===== config.mk =====
export PLATFORM = ihp-sg13g2
export DESIGN_NAME = step_counter
export DESIGN_NICKNAME = d
export VERILOG_FILES = /design/src/rtl/step_counter.sv
export SDC_FILE = /design/constraint.sdc
export NUM_CORES = 1
export LEC_CHECK = 0
export BUFFER_PORTS_ARGS = -buffer_cell sg13g2_buf_4
export CORE_AREA = 20 20 83 86
export DETAILED_ROUTE_END_ITERATION = 10
export DIE_AREA = 0 0 103 106
export PLACE_DENSITY = 0.48
export SYNTH_ARGS = -nofsm -noshare
export SYNTH_HDL_FRONTEND = slang
export SYNTH_SLANG_ARGS = --single-unit

===== constraint.sdc =====
create_clock -name clk -period 0.8 [get_ports clk]
set_input_delay 0.04 -clock clk [delete_from_list [all_inputs] [get_ports clk]]
set_output_delay 0.04 -clock clk [all_outputs]
set_load 0.01 [all_outputs]

===== src/rtl/step_counter.sv =====
// Programmable up/down step counter with start/stop/one-shot run control.
// Feeds the downstream register's data input; tc flags wraps and one-shot completion.
module step_counter #(
  parameter int unsigned WIDTH = 4,
  parameter int unsigned MAX   = 15
) (
  input  logic             clk,
  input  logic             reset,
  input  logic             start,
  input  logic             stop,
  input  logic             oneshot,
  input  logic             en,
  input  logic             up,
  input  logic             load,
  input  logic [WIDTH-1:0] load_val,
  output logic [WIDTH-1:0] q,
  output logic             tc,
  output logic             busy
);

  localparam logic [WIDTH-1:0] MaxVal = WIDTH'(MAX);

  typedef enum logic [1:0] {StIdle, StRun, StDone} state_e;

  state_e           state_q, state_d;
  logic [WIDTH-1:0] q_q, q_d;
  logic             tc_q, tc_d;
  logic             busy_q, busy_d;
  logic             flag_q, flag_d;
  logic             step;
  logic             at_end;

  // A step is dropped whenever load or stop claims the same edge.
  assign step   = (state_q == StRun) && en && !load && !stop;
  assign at_end = up ? (q_q == MaxVal) : (q_q == '0);

  always_ff @(posedge clk) begin
    if (reset) begin
      state_q <= StIdle;
      q_q     <= '0;
      tc_q    <= 1'b0;
      busy_q  <= 1'b0;
      flag_q  <= 1'b0;
    end else begin
      state_q <= state_d;
      q_q     <= q_d;
      tc_q    <= tc_d;
      busy_q  <= busy_d;
      flag_q  <= flag_d;
    end
  end

  always_comb begin
    state_d = state_q;
    flag_d  = flag_q;
    if (stop) begin
      state_d = StIdle;
    end else begin
      unique case (state_q)
        StIdle, StDone: begin
          if (start) begin
            state_d = StRun;
            flag_d  = oneshot;
          end
        end
        StRun: begin
          if (step && at_end && flag_q) state_d = StDone;
        end
        default: state_d = StIdle;
      endcase
    end
  end

  always_comb begin
    q_d  = q_q;
    tc_d = 1'b0;
    if (load) begin
      // Zero-extend before comparing so the check stays meaningful when MAX is all ones.
      q_d = (32'(load_val) > MAX) ? MaxVal : load_val;
    end else if (step) begin
      if (at_end) begin
        tc_d = 1'b1;
        if (!flag_q) q_d = up ? '0 : MaxVal;
      end else begin
        q_d = up ? q_q + WIDTH'(1) : q_q - WIDTH'(1);
      end
    end
    busy_d = (state_d == StRun);
  end

  assign q    = q_q;
  assign tc   = tc_q;
  assign busy = busy_q;

endmodule


Yosys cells after proc, flatten, opt, wreduce, memory -nomap -nowiden
Cells that the tools add are included.
{"block": "classes", "addsub": 2, "n_eq_ne": 5, "n_mux": 12, "bitwise": 2, "reduce_logical": 14}
{"op": "two-way mux 4 bit", "count": 6}
{"op": "two-way mux 2 bit", "count": 3}
{"op": "logical AND 1 bit", "count": 5}
{"op": "adder 4 x 1 -> 4 bit (second input constant)", "count": 1}
{"op": "equality test 2 x 1 -> 1 bit (second input constant)", "count": 2}
{"op": "equality test 4 bit (second input constant)", "count": 1}
{"op": "zero test 4 bit", "count": 1}
{"op": "case mux 2 bit (2 select lines)", "count": 1}
{"op": "subtractor 4 x 1 -> 4 bit (second input constant)", "count": 1}
{"op": "inequality test 3 bit (second input constant)", "count": 1}
{"op": "AND reduction 3 bit", "count": 1}
{"op": "OR reduction 3 bit", "count": 1}
{"op": "equality test 2 bit (second input constant)", "count": 1}
{"op": "zero test 1 bit", "count": 2}
{"op": "zero test 2 bit", "count": 1}
{"op": "two-way mux 1 bit", "count": 2}
{"op": "NOT 1 bit", "count": 2}
{"op": "AND reduction 2 bit", "count": 1}
{"op": "nonzero test 2 bit", "count": 1}
{"op": "OR reduction 2 bit", "count": 1}
{"block": "totals", "ff_bits": 9, "in_bits": 12, "output_inout_bits": 6, "wordCells": 40}

Depth between registers and ports, before layout
Gate-level depths: netlist of run 1.
{"block": "logic_depth", "word_depth": 10, "mapped_depth": 4, "ltp_nobuf": 4}

Worst setup path before layout of run 1
OpenSTA, ideal clock, no wires.
{"block": "synth_timing", "kind": "reg-to-reg", "startpoint": "register q_q[0] (netlist: q[0])", "endpoint": "register q_q[2] (netlist: q[2])", "setup_ns": 0.120, "arrival_ns": 0.821, "t_required_ns": 0.680, "path_slack_ns": -0.141, "stages_incl_launch_ff": 5, "n_path_buf": 0, "period_less_slack_ns": 0.941, "cell_sequence": "dfrbpq_1 nor4_2 a22oi_1 nand4_1 and4_1"}
{"block": "synth_via", "elab_chain_cells": 5, "word_cells_on_any_way": 11, "classes_between": "add/sub (2); eq/ne (2); mux (5); reduce/logical (2)"}
{"element": "start: declaration", "line": "26", "rtl": "logic [WIDTH-1:0] q_q, q_d;"}
{"element": "start signal: assignment", "line": "46", "rtl": "q_q <= q_d;"}
{"element": "subtractor 4 x 1 -> 4 bit (tied with other cells)", "line": "85", "rtl": "q_d = up ? q_q + WIDTH'(1) : q_q - WIDTH'(1);"}
{"element": "two-way mux 4 bit or two-way mux 1 bit (tied branches)", "line": "85, 35"}
{"element": "two-way mux 4 bit", "line": "81", "rtl": "if (at_end) begin"}
{"element": "two-way mux 4 bit", "line": "80", "rtl": "end else if (step) begin"}
{"element": "two-way mux 4 bit", "line": "77", "rtl": "if (load) begin"}
Several ways; a longest one is shown, not always the timed one. The select of a mux whose other input is x is not followed.
A chain may end at the register's enable or synchronous reset.

Worst setup path after layout of run 1
Same ends and word-level chain as after synthesis.

==> results of run 1 <==
-- per-layer routing --
metal	wire (um)	share of wire, %
Metal2	1390	58
Metal3	917	38
Metal4	82	3.4
Metal5	19	0.79
-- flip-flops by register name, indices dropped and copies added (netlist names) --
register	count
flag_q	1
tc	1
q	4
state_q	2
-- metrics by stage --
step	power (mW)	std cells	util, %
global placement	0.760	116	39.6
detailed placement	0.760	116	39.6
floorplan	0.661	79	-
global route	0.988	122	41.0
finish	0.940	122	41.0
CTS	0.942	122	40.9
-- cell usage in the layout (no fill, tap or decap), drive strengths merged --
| master | count |
|---|---|
| buf | 43 |
| tiehi | 8 |
| dfrbpq | 8 |
| nor2 | 7 |
| nand2b | 6 |
| nand4 | 6 |
| inv | 5 |
| or2 | 5 |
| nor2b | 5 |
| nand3 | 4 |
| nand2 | 4 |
| a21oi | 2 |
| and2 | 2 |
| a221oi | 2 |
| nand3b | 2 |
| nor3 | 2 |
| and4 | 2 |
| nor4 | 2 |
| mux2 | 2 |
| a22oi | 1 |
| or3 | 1 |
| and3 | 1 |
| xnor2 | 1 |
| a21o | 1 |
-- worst paths after layout --
kind / startpoint / slack [ns] / depth (start not counted) / to
min: reset / 0.03 / 2 / flag_q
max reg2reg: q[0] / -0.10 / 5 / q[2]
max: q[0] / -0.10 / 5 / q[2]
min reg2reg: state_q[1] / 0.37 / 3 / state_q[1]
-- layout make-up --
class	instances	share of cell area (%)
multi-input cells	58	39.5
repair buffers	39	27.1
flip-flops and latches	8	25.7
tie cells	8	3.75
clock buffers	4	2.23
inverters	5	1.76
-- logic make-up (layout without fill, tap and decap cells) --
group | after synthesis | in the layout
XOR/XNOR | 1 | 1
other | 1 | 8
AND/OR/NAND/NOR | 49 | 49
flip-flops | 8 | 8
AO/OA/AOI/OAI | 6 | 6
buffers and inverters | 5 | 48
multiplexers | 2 | 2
-- repair_timing --
item                                    in CTS  in global routing
endpoints found under the setup margin       8                  8
pin swaps                                    5                  5
setup buffers                                2                  1
gates resized for setup                      1                  1
-- report_power, final --
group	total (mW)	switching, mW	internal, mW
sequential	0.574	0.0104	0.564
clock	0.186	0.0978	0.0884
combinational	0.180	0.0760	0.104
total	0.940	0.184	0.756
==> flow_metrics.py, run 1 <==
metrics = {
    "outcome": {
        "status": "finished with violations",
        "violations": "setup timing",
    },
    "cts": {
        "path_clk_slew_ns": 0.06,
        "cts_tree": "built",
        "clk_latency_ns": 0.16,
        "cts.sinks": 8,
        "cts.path.max_buffers": 2,
        "cts_buffers": 3,
        "cts_hold_buf": 0,
        "htree_levels": 1,
        "clock-root-buffer": "buf_2",
    },
    "timing": {
        "period_needed_ns": 0.900,
        "clock_skew_ns": 0.00593,
        "fmax_mhz": 1110,
        "setup_slack_ns": -0.100,
        "rsz0062_at_grt": "yes",
        "tns_ns": -0.574,
        "final-hold-violation-count": 0,
        "tightest_slew_ns": 0.171,
        "maxSlewViolCount": 0,
        "drv_fanout": 0,
        "slew_headroom_pct": 93.2,
        "setup_viol": 7,
        "period_share_pct": 113,
        "fin_hold_ws_ns": 0.0325,
    },
    "drt": {
        "drtIter0Drc": 80,
        "ant_nets": 0,
        "first_pass_iters": 4,
        "finalWirelength_mm": 2.41,
        "drcViolationCount": 0,
        "wire_per_inst_um": 19.8,
        "vias": 645,
        "viasPerCell": 5.29,
    },
    "floorplanning": {
        "dieWidth_um": 103,
        "pin_count": 18,
        "initial_utilization_pct": 27.3,
        "chipHeight_um": 106,
        "nWellTaps": 0,
        "row_count": 16,
        "core_um2": 3770,
        "die-area_um2": 10900,
    },
    "critical_path": {
        "slowest_stage": "dfrbpq_2",
        "path_max_fanout": 8,
        "start_kind": "register",
        "path_class": "reg -> reg",
        "cp_top_family": "simple AND/OR/NAND/NOR gates",
        "cp-end-kind": "register",
        "cp.required_ns": 0.85,
        "path_buf_inv": 1,
        "worst-endpoint-arrival_ns": 0.95,
        "cp_cell_sequence": "nor4_2 -> a22oi_1 -> buf_4 -> nand4_1 -> and4_1",
        "crit_path_max_incr_delay_ns": 0.21,
    },
    "placement": {
        "io_buffers": 17,
        "gp_congestion": 0.470,
        "pre_cts_ws_ns": -0.0971,
        "dpl.hpwl_mm": 2.00,
        "placed_area_um2": 1490,
    },
    "finish": {
        "drive_above_1_share_pct": 27.9,
        "antennaDiodeCount": 0,
        "syn_to_final_growth_pct": 50.2,
        "seq_area_um2": 397,
        "nets": 135,
        "multi_input_area_um2": 611,
        "design_area_um2": 1550,
        "nFillCells": 250,
    },
    "synthesis": {
        "synth_top_area_share_pct": 38.0,
        "synth_flop_cell": "dfrbpq_1",
        "ys_seq_area_share_pct": 38.0,
        "syn_avg_cell_area_um2": 14.3,
        "synth_mux_area_share_pct": 3.70,
        "synthTopCellsByArea": "dfrbpq_1 38%, nand4_1 6.3%, nand2b_1 5.3%",
        "postSynthCellCount": 72,
        "yosys.cell_count.top_type": "dfrbpq_1",
        "syn_area_um2": 1030,
        "synth-xor-area-share_pct": 1.41,
        "synth-simple-area-share_pct": 46.7,
        "synth_commonest_cells": "8 x dfrbpq_1, 7 x nor2_1, 6 x nand2b_1, 6 x nand4_1",
        "yosys.area.top_type": "dfrbpq_1",
        "ys_ff_latch": 8,
        "yosysWarnings": 1,
        "synth-compound-area-share_pct": 6.86,
        "ys_types": 27,
        "synth_comb_area_leader": "simple AND/OR/NAND/NOR gates",
    },
    "power": {
        "ir_drop_mv": 2.88,
        "p_leak_nw": 146,
        "powerDensity_nw_per_um2": 607,
    },
    "hold_path": {
        "hold_path.class": "in -> reg",
    },
    "global_routing": {
        "antenna_found_initial": 0,
        "gr-max-usage-layer": "Metal2",
        "grtUsagemetal4_pct": 0,
        "grt_max_degree": 9,
        "grt_pass1_vias": 636,
        "use_metal3_pct": 4.97,
        "grtUsageTotal_pct": 3.33,
        "grt_overflow": 0,
        "grt_pass1_wl_mm": 3.90,
        "grtUsagemetal2_pct": 8.97,
    },
    "flow_run": {
        "maxCapViolCount": 0,
    },
}
Note: power is estimated with default switching activity, not from simulation.
==> run 2: changes to the inputs <==
--- a/config.mk
+++ b/config.mk
@@ -9,6 +9,7 @@
 export CORE_AREA = 20 20 83 86
 export DETAILED_ROUTE_END_ITERATION = 10
 export DIE_AREA = 0 0 103 106
+export HOLD_SLACK_MARGIN = 0.08
 export PLACE_DENSITY = 0.48
 export SYNTH_ARGS = -nofsm -noshare
 export SYNTH_HDL_FRONTEND = slang
==> run 2 against run 1 <==
Net effect: combinational power barely moved; the run still ends with setup timing unresolved; routed wire length rose by 0.29%; highest routed layer unchanged; final cell count rose by 0.82%; largest cell class unchanged.
==> flow_metrics.py, run 2 (synthesized netlist as in run 1, its figures left out) <==
metrics = {
    "outcome": {
        "status": "finished with violations",
        "violations": "setup timing",
    },
    "cts": {
        "cts_buffers": 3,
        "cts.path.max_buffers": 2,
        "clk_latency_ns": 0.16,
        "cts_tree": "built",
        "htree_levels": 1,
        "path_clk_slew_ns": 0.06,
        "clock-root-buffer": "buf_2",
        "cts.sinks": 8,
    },
    "timing": {
        "period_share_pct": 113,
        "clock_skew_ns": 0.00547,
        "slew_headroom_pct": 93.0,
        "tightest_slew_ns": 0.176,
        "period_needed_ns": 0.908,
        "final-hold-violation-count": 0,
        "drv_fanout": 0,
        "setup_viol": 7,
        "maxSlewViolCount": 0,
        "setup_slack_ns": -0.108,
        "fmax_mhz": 1100,
        "fin_hold_ws_ns": 0.0977,
        "rsz0062_at_grt": "yes",
    },
    "placement": {
        "gp_congestion": 0.470,
        "placed_area_um2": 1490,
        "io_buffers": 17,
        "place_inst": 116,
        "dpl.hpwl_mm": 2.00,
        "pre_cts_ws_ns": -0.0971,
    },
    "drt": {
        "drcViolationCount": 0,
        "drtIter0Drc": 62,
        "ant_nets": 0,
        "wire_per_inst_um": 19.7,
        "finalWirelength_mm": 2.42,
        "vias": 631,
        "first_pass_iters": 4,
        "viasPerCell": 5.13,
    },
    "critical_path": {
        "cp.required_ns": 0.85,
        "start_kind": "register",
        "slowest_stage": "dfrbpq_2",
        "cp_cell_sequence": "nor4_2 -> a22oi_1 -> buf_4 -> nand4_1 -> and4_1",
        "path_max_fanout": 8,
        "rr_endpoint": "q[2]",
        "crit_start": "q[0]",
        "worst-endpoint-arrival_ns": 0.95,
        "r2r_setup_slack_ns": -0.11,
        "rr_startpoint": "q[0]",
        "crit_path_max_incr_delay_ns": 0.21,
        "cp-end-kind": "register",
        "path_class": "reg -> reg",
        "r2r_cells": 5,
    },
    "hold_path": {
        "hold_end": "q[1]",
        "worst_hold_path.num_cells": 3,
        "hp-start": "load_val[1]",
        "hold_path.class": "in -> reg",
    },
    "global_routing": {
        "grtUsageTotal_pct": 3.34,
        "use_metal3_pct": 4.97,
        "grtUsagemetal2_pct": 9.01,
        "grt_pass1_wl_mm": 3.91,
        "antenna_found_initial": 0,
        "grt_max_degree": 9,
        "gr-max-usage-layer": "Metal2",
        "grt_overflow": 0,
        "grtUsagemetal4_pct": 0,
        "grt_pass1_vias": 639,
    },
    "finish": {
        "nets": 136,
        "multi_input_area_um2": 611,
        "nFillCells": 249,
        "stdcell_count": 123,
        "drive_above_1_share_pct": 27.6,
        "layout_common_cells": "19 x buf_1, 18 x buf_4, 8 x tiehi",
        "design_area_um2": 1560,
        "antennaDiodeCount": 0,
        "largest_reg_flops": 4,
        "syn_to_final_growth_pct": 51.8,
        "seq_area_um2": 397,
        "layout_commonest_cell": "buf_1",
    },
    "power": {
        "power.total_mw": 0.943,
        "p_leak_nw": 145,
        "ir_drop_mv": 2.90,
        "powerDensity_nw_per_um2": 603,
    },
    "floorplanning": {
        "initial_utilization_pct": 27.3,
        "nWellTaps": 0,
        "core_um2": 3770,
        "dieWidth_um": 103,
        "chipHeight_um": 106,
        "die-area_um2": 10900,
        "row_count": 16,
        "pin_count": 18,
    },
    "flow_run": {
        "maxCapViolCount": 0,
    },
}
run 2: cell count changes in the layout (fill, tap and decap cells not counted), sizes merged:
cell         previous run  this run
dlygate4sd3             0         1
run 2: metrics by stage:
step	utilization [%]	TNS, ns
global route	41.4	-0.998
detailed placement	39.6	-0.518
CTS	41.3	-0.576
floorplan	-	-0.291
global placement	39.6	-0.346
finish	41.4	-0.616
run 2: cell type report:
type	count	area share [%]
flip-flops and latches	8	25.4
repair buffers	40	27.8
tie cells	8	3.71
inverters	5	1.74
multi-input cells	58	39.1
clock buffers	4	2.20
run 2: worst max path at each step:
stage                       to  slack, ns  cells after the start
CTS                 state_q[1]      -0.11                      4
detailed placement  state_q[1]       -0.1                      4
floorplan                 q[2]      -0.08                      4
finish                    q[2]      -0.11                      5
global placement    state_q[1]      -0.07                      4
global route        state_q[1]      -0.18                      4
run 2: report_power, final:
| group | switching (mW) | internal, mW |
|---|---|---|
| Clock | 0.0981 | 0.0884 |
| Sequential | 0.0104 | 0.564 |
| Combinational | 0.0764 | 0.106 |
run 2: metal layers:
layer,up-vias,routed length (um)
Metal3,16,920
Metal2,257,1450
Metal5,-,6
Metal4,2,43
Metal1,356,-
run 2: critical path, delay by kind of cell, from the launching register on:
kind                   cells  cell delay (ns)
DFF                        1             0.21
buffers and inverters      1             0.12
and+or+nand+nor            3             0.38
AOI/OAI and AO/OA          1             0.10
run 2: repair_timing:
item	4_1_cts	5_1_grt
setup endpoints to repair	8	8
pin swaps	5	5
gates cloned	0	0
hold buffers	1	0
setup buffers	2	1
endpoints found under the hold margin	1	0
resized for setup	1	1
==> run 3: changes to the inputs <==
--- a/config.mk
+++ b/config.mk
@@ -7,10 +7,12 @@
 export LEC_CHECK = 0
 export BUFFER_PORTS_ARGS = -buffer_cell sg13g2_buf_4
 export CORE_AREA = 20 20 83 86
+export CTS_BUF_LIST = sg13g2_buf_4 sg13g2_buf_8
 export DETAILED_ROUTE_END_ITERATION = 10
 export DIE_AREA = 0 0 103 106
 export HOLD_SLACK_MARGIN = 0.08
 export PLACE_DENSITY = 0.48
+export SLEW_MARGIN = 10
 export SYNTH_ARGS = -nofsm -noshare
 export SYNTH_HDL_FRONTEND = slang
 export SYNTH_SLANG_ARGS = --single-unit
==> run 3 against run 2 <==
Net effect: the flow still finishes with violations (setup timing); critical path depth is the same; cell area grew 1.4%; largest power group unchanged; global-route usage is essentially flat; via count is the same; sequential cell count is the same; count of clock-buffer cells in the layout shrank 1; clock power grew 32%.
==> flow_metrics.py, run 3 (synthesized netlist as in run 1, its figures left out) <==
metrics = {
    "cts": {
        "path_clk_slew_ns": 0.04,
        "clock-root-buffer": "buf_4",
        "htree_levels": 1,
        "cts.sinks": 8,
        "cts.path.max_buffers": 2,
        "cts_tree": "built",
        "cts_buffers": 3,
        "clk_latency_ns": 0.17,
    },
    "finish": {
        "nets": 137,
        "layout_common_cells": "21 x buf_4, 19 x buf_1, 8 x tiehi",
        "drive_above_1_share_pct": 27.4,
        "multi_input_area_um2": 611,
        "seq_area_um2": 397,
        "syn_to_final_growth_pct": 53.9,
        "largest_reg_flops": 4,
        "antennaDiodeCount": 0,
        "nFillCells": 244,
        "layout_commonest_cell": "buf_4",
        "stdcell_count": 124,
    },
    "power": {
        "p_leak_nw": 144,
        "seqPwrFrac_pct": 57.4,
        "ir_drop_mv": 5.38,
        "p_clk_share_pct": 24.5,
        "internal_power_mw": 0.814,
        "netSwitchingPower_mw": 0.191,
        "pwr-share-comb_pct": 18.2,
        "powerDensity_nw_per_um2": 634,
        "netSwitchingFraction_pct": 19.0,
        "power.total_mw": 1.01,
    },
    "timing": {
        "slew_headroom_pct": 93.5,
        "clock_skew_ns": 0.00299,
        "drv_fanout": 0,
        "setup_viol": 7,
        "final-hold-violation-count": 0,
        "rsz0062_at_grt": "yes",
        "fmax_mhz": 1120,
        "setup_slack_ns": -0.0890,
        "tightest_slew_ns": 0.164,
        "fin_hold_ws_ns": 0.0909,
        "period_share_pct": 111,
        "maxSlewViolCount": 0,
        "period_needed_ns": 0.889,
    },
    "critical_path": {
        "path_max_fanout": 8,
        "cp_cell_sequence": "nor4_2 -> a22oi_1 -> buf_4 -> nand3_1 -> nand4_1",
        "start_kind": "register",
        "path_buf_inv": 1,
        "worst-endpoint-arrival_ns": 0.92,
        "r2r_cells": 5,
        "crit_path_max_incr_delay_ns": 0.20,
        "cp-end-kind": "register",
        "r2r_setup_slack_ns": -0.09,
        "crit_start": "q[0]",
        "cp_top_family": "simple AND/OR/NAND/NOR gates",
        "path_class": "reg -> reg",
        "rr_startpoint": "q[0]",
        "cp.required_ns": 0.83,
        "rr_endpoint": "q[0]",
        "slowest_stage": "dfrbpq_2",
    },
    "placement": {
        "dpl.hpwl_mm": 2.00,
        "place_inst": 116,
        "pre_cts_ws_ns": -0.0971,
        "gp_congestion": 0.470,
        "io_buffers": 17,
    },
    "global_routing": {
        "grt_pass1_vias": 637,
        "grt_overflow": 0,
        "grt_pass1_wl_mm": 3.87,
        "grtUsageTotal_pct": 3.35,
        "antenna_found_initial": 0,
        "grt_max_degree": 9,
    },
    "drt": {
        "first_pass_iters": 4,
        "finalWirelength_mm": 2.44,
        "vias": 631,
        "wire_per_inst_um": 19.7,
        "drcViolationCount": 0,
        "ant_nets": 0,
        "viasPerCell": 5.09,
        "drtIter0Drc": 92,
    },
    "floorplanning": {
        "nWellTaps": 0,
        "pin_count": 18,
        "die-area_um2": 10900,
        "row_count": 16,
        "initial_utilization_pct": 27.3,
        "core_um2": 3770,
        "chipHeight_um": 106,
        "dieWidth_um": 103,
    },
    "hold_path": {
        "hp-start": "load_val[1]",
        "hold_end": "q[1]",
        "hold_path.class": "in -> reg",
        "worst_hold_path.num_cells": 3,
    },
    "outcome": {
        "status": "finished with violations",
        "violations": "setup timing",
    },
    "flow_run": {
        "maxCapViolCount": 0,
    },
}
==> run 3: layout make-up <==
class	count	share of cell area, %
inverters	5	1.72
tie cells	8	3.66
clock buffers	3	2.75
clock inverters	1	0.343
repair buffers	41	27.9
flip-flops and latches	8	25.1
multi-input cells	58	38.6
==> run 3: worst min-delay path: stages <==
cell and delay [ns]:
buf_4 0.06, nand2_1 0.04, nand4_1 0.05
==> run 3: power by group through the flow <==
stage | Sequential, mW | Combinational [mW] | Clock (mW)
after floorplan | 0.589 | 0.0724 | 0
after CTS | 0.578 | 0.180 | 0.249
final | 0.577 | 0.183 | 0.246
after global routing | 0.579 | 0.201 | 0.278
after detailed placement | 0.584 | 0.177 | 0
after global placement | 0.583 | 0.177 | 0
==> run 3: routing by layer <==
layer   routed length (um)  track usage [%]  up-vias
Metal1                   -                -      359
Metal2                1420             9.06      253
Metal3                 929             4.97       19
Metal4                  86                0        0
Metal5                   0                0        -
==> run 3: worst max path at each step <==
| stage | end | cells past startpoint |
|---|---|---|
| 6_report | q[0] | 5 |
| 2_1_floorplan | q[2] | 4 |
| 4_1_cts | state_q[1] | 4 |
| 3_5_place_dp | state_q[1] | 4 |
| 5_1_grt | state_q[1] | 4 |
| 3_3_place_gp | state_q[1] | 4 |
==> run 3: through the flow <==
stage	util (%)	area (um^2)	setup TNS, ns
2_1_floorplan	-	1090	-0.291
3_3_place_gp	39.6	1490	-0.346
3_5_place_dp	39.6	1490	-0.518
4_1_cts	41.5	1570	-0.469
5_1_grt	42.0	1590	-0.879
6_report	42.0	1590	-0.491
==> run 3: repair_timing <==
action,4_1_cts,5_1_grt
gates resized for setup,1,1
gates cloned,0,0
setup buffers,2,2
hold buffers,1,0
hold endpoints to repair,1,0
pin swaps,7,6
setup endpoints to repair,8,8
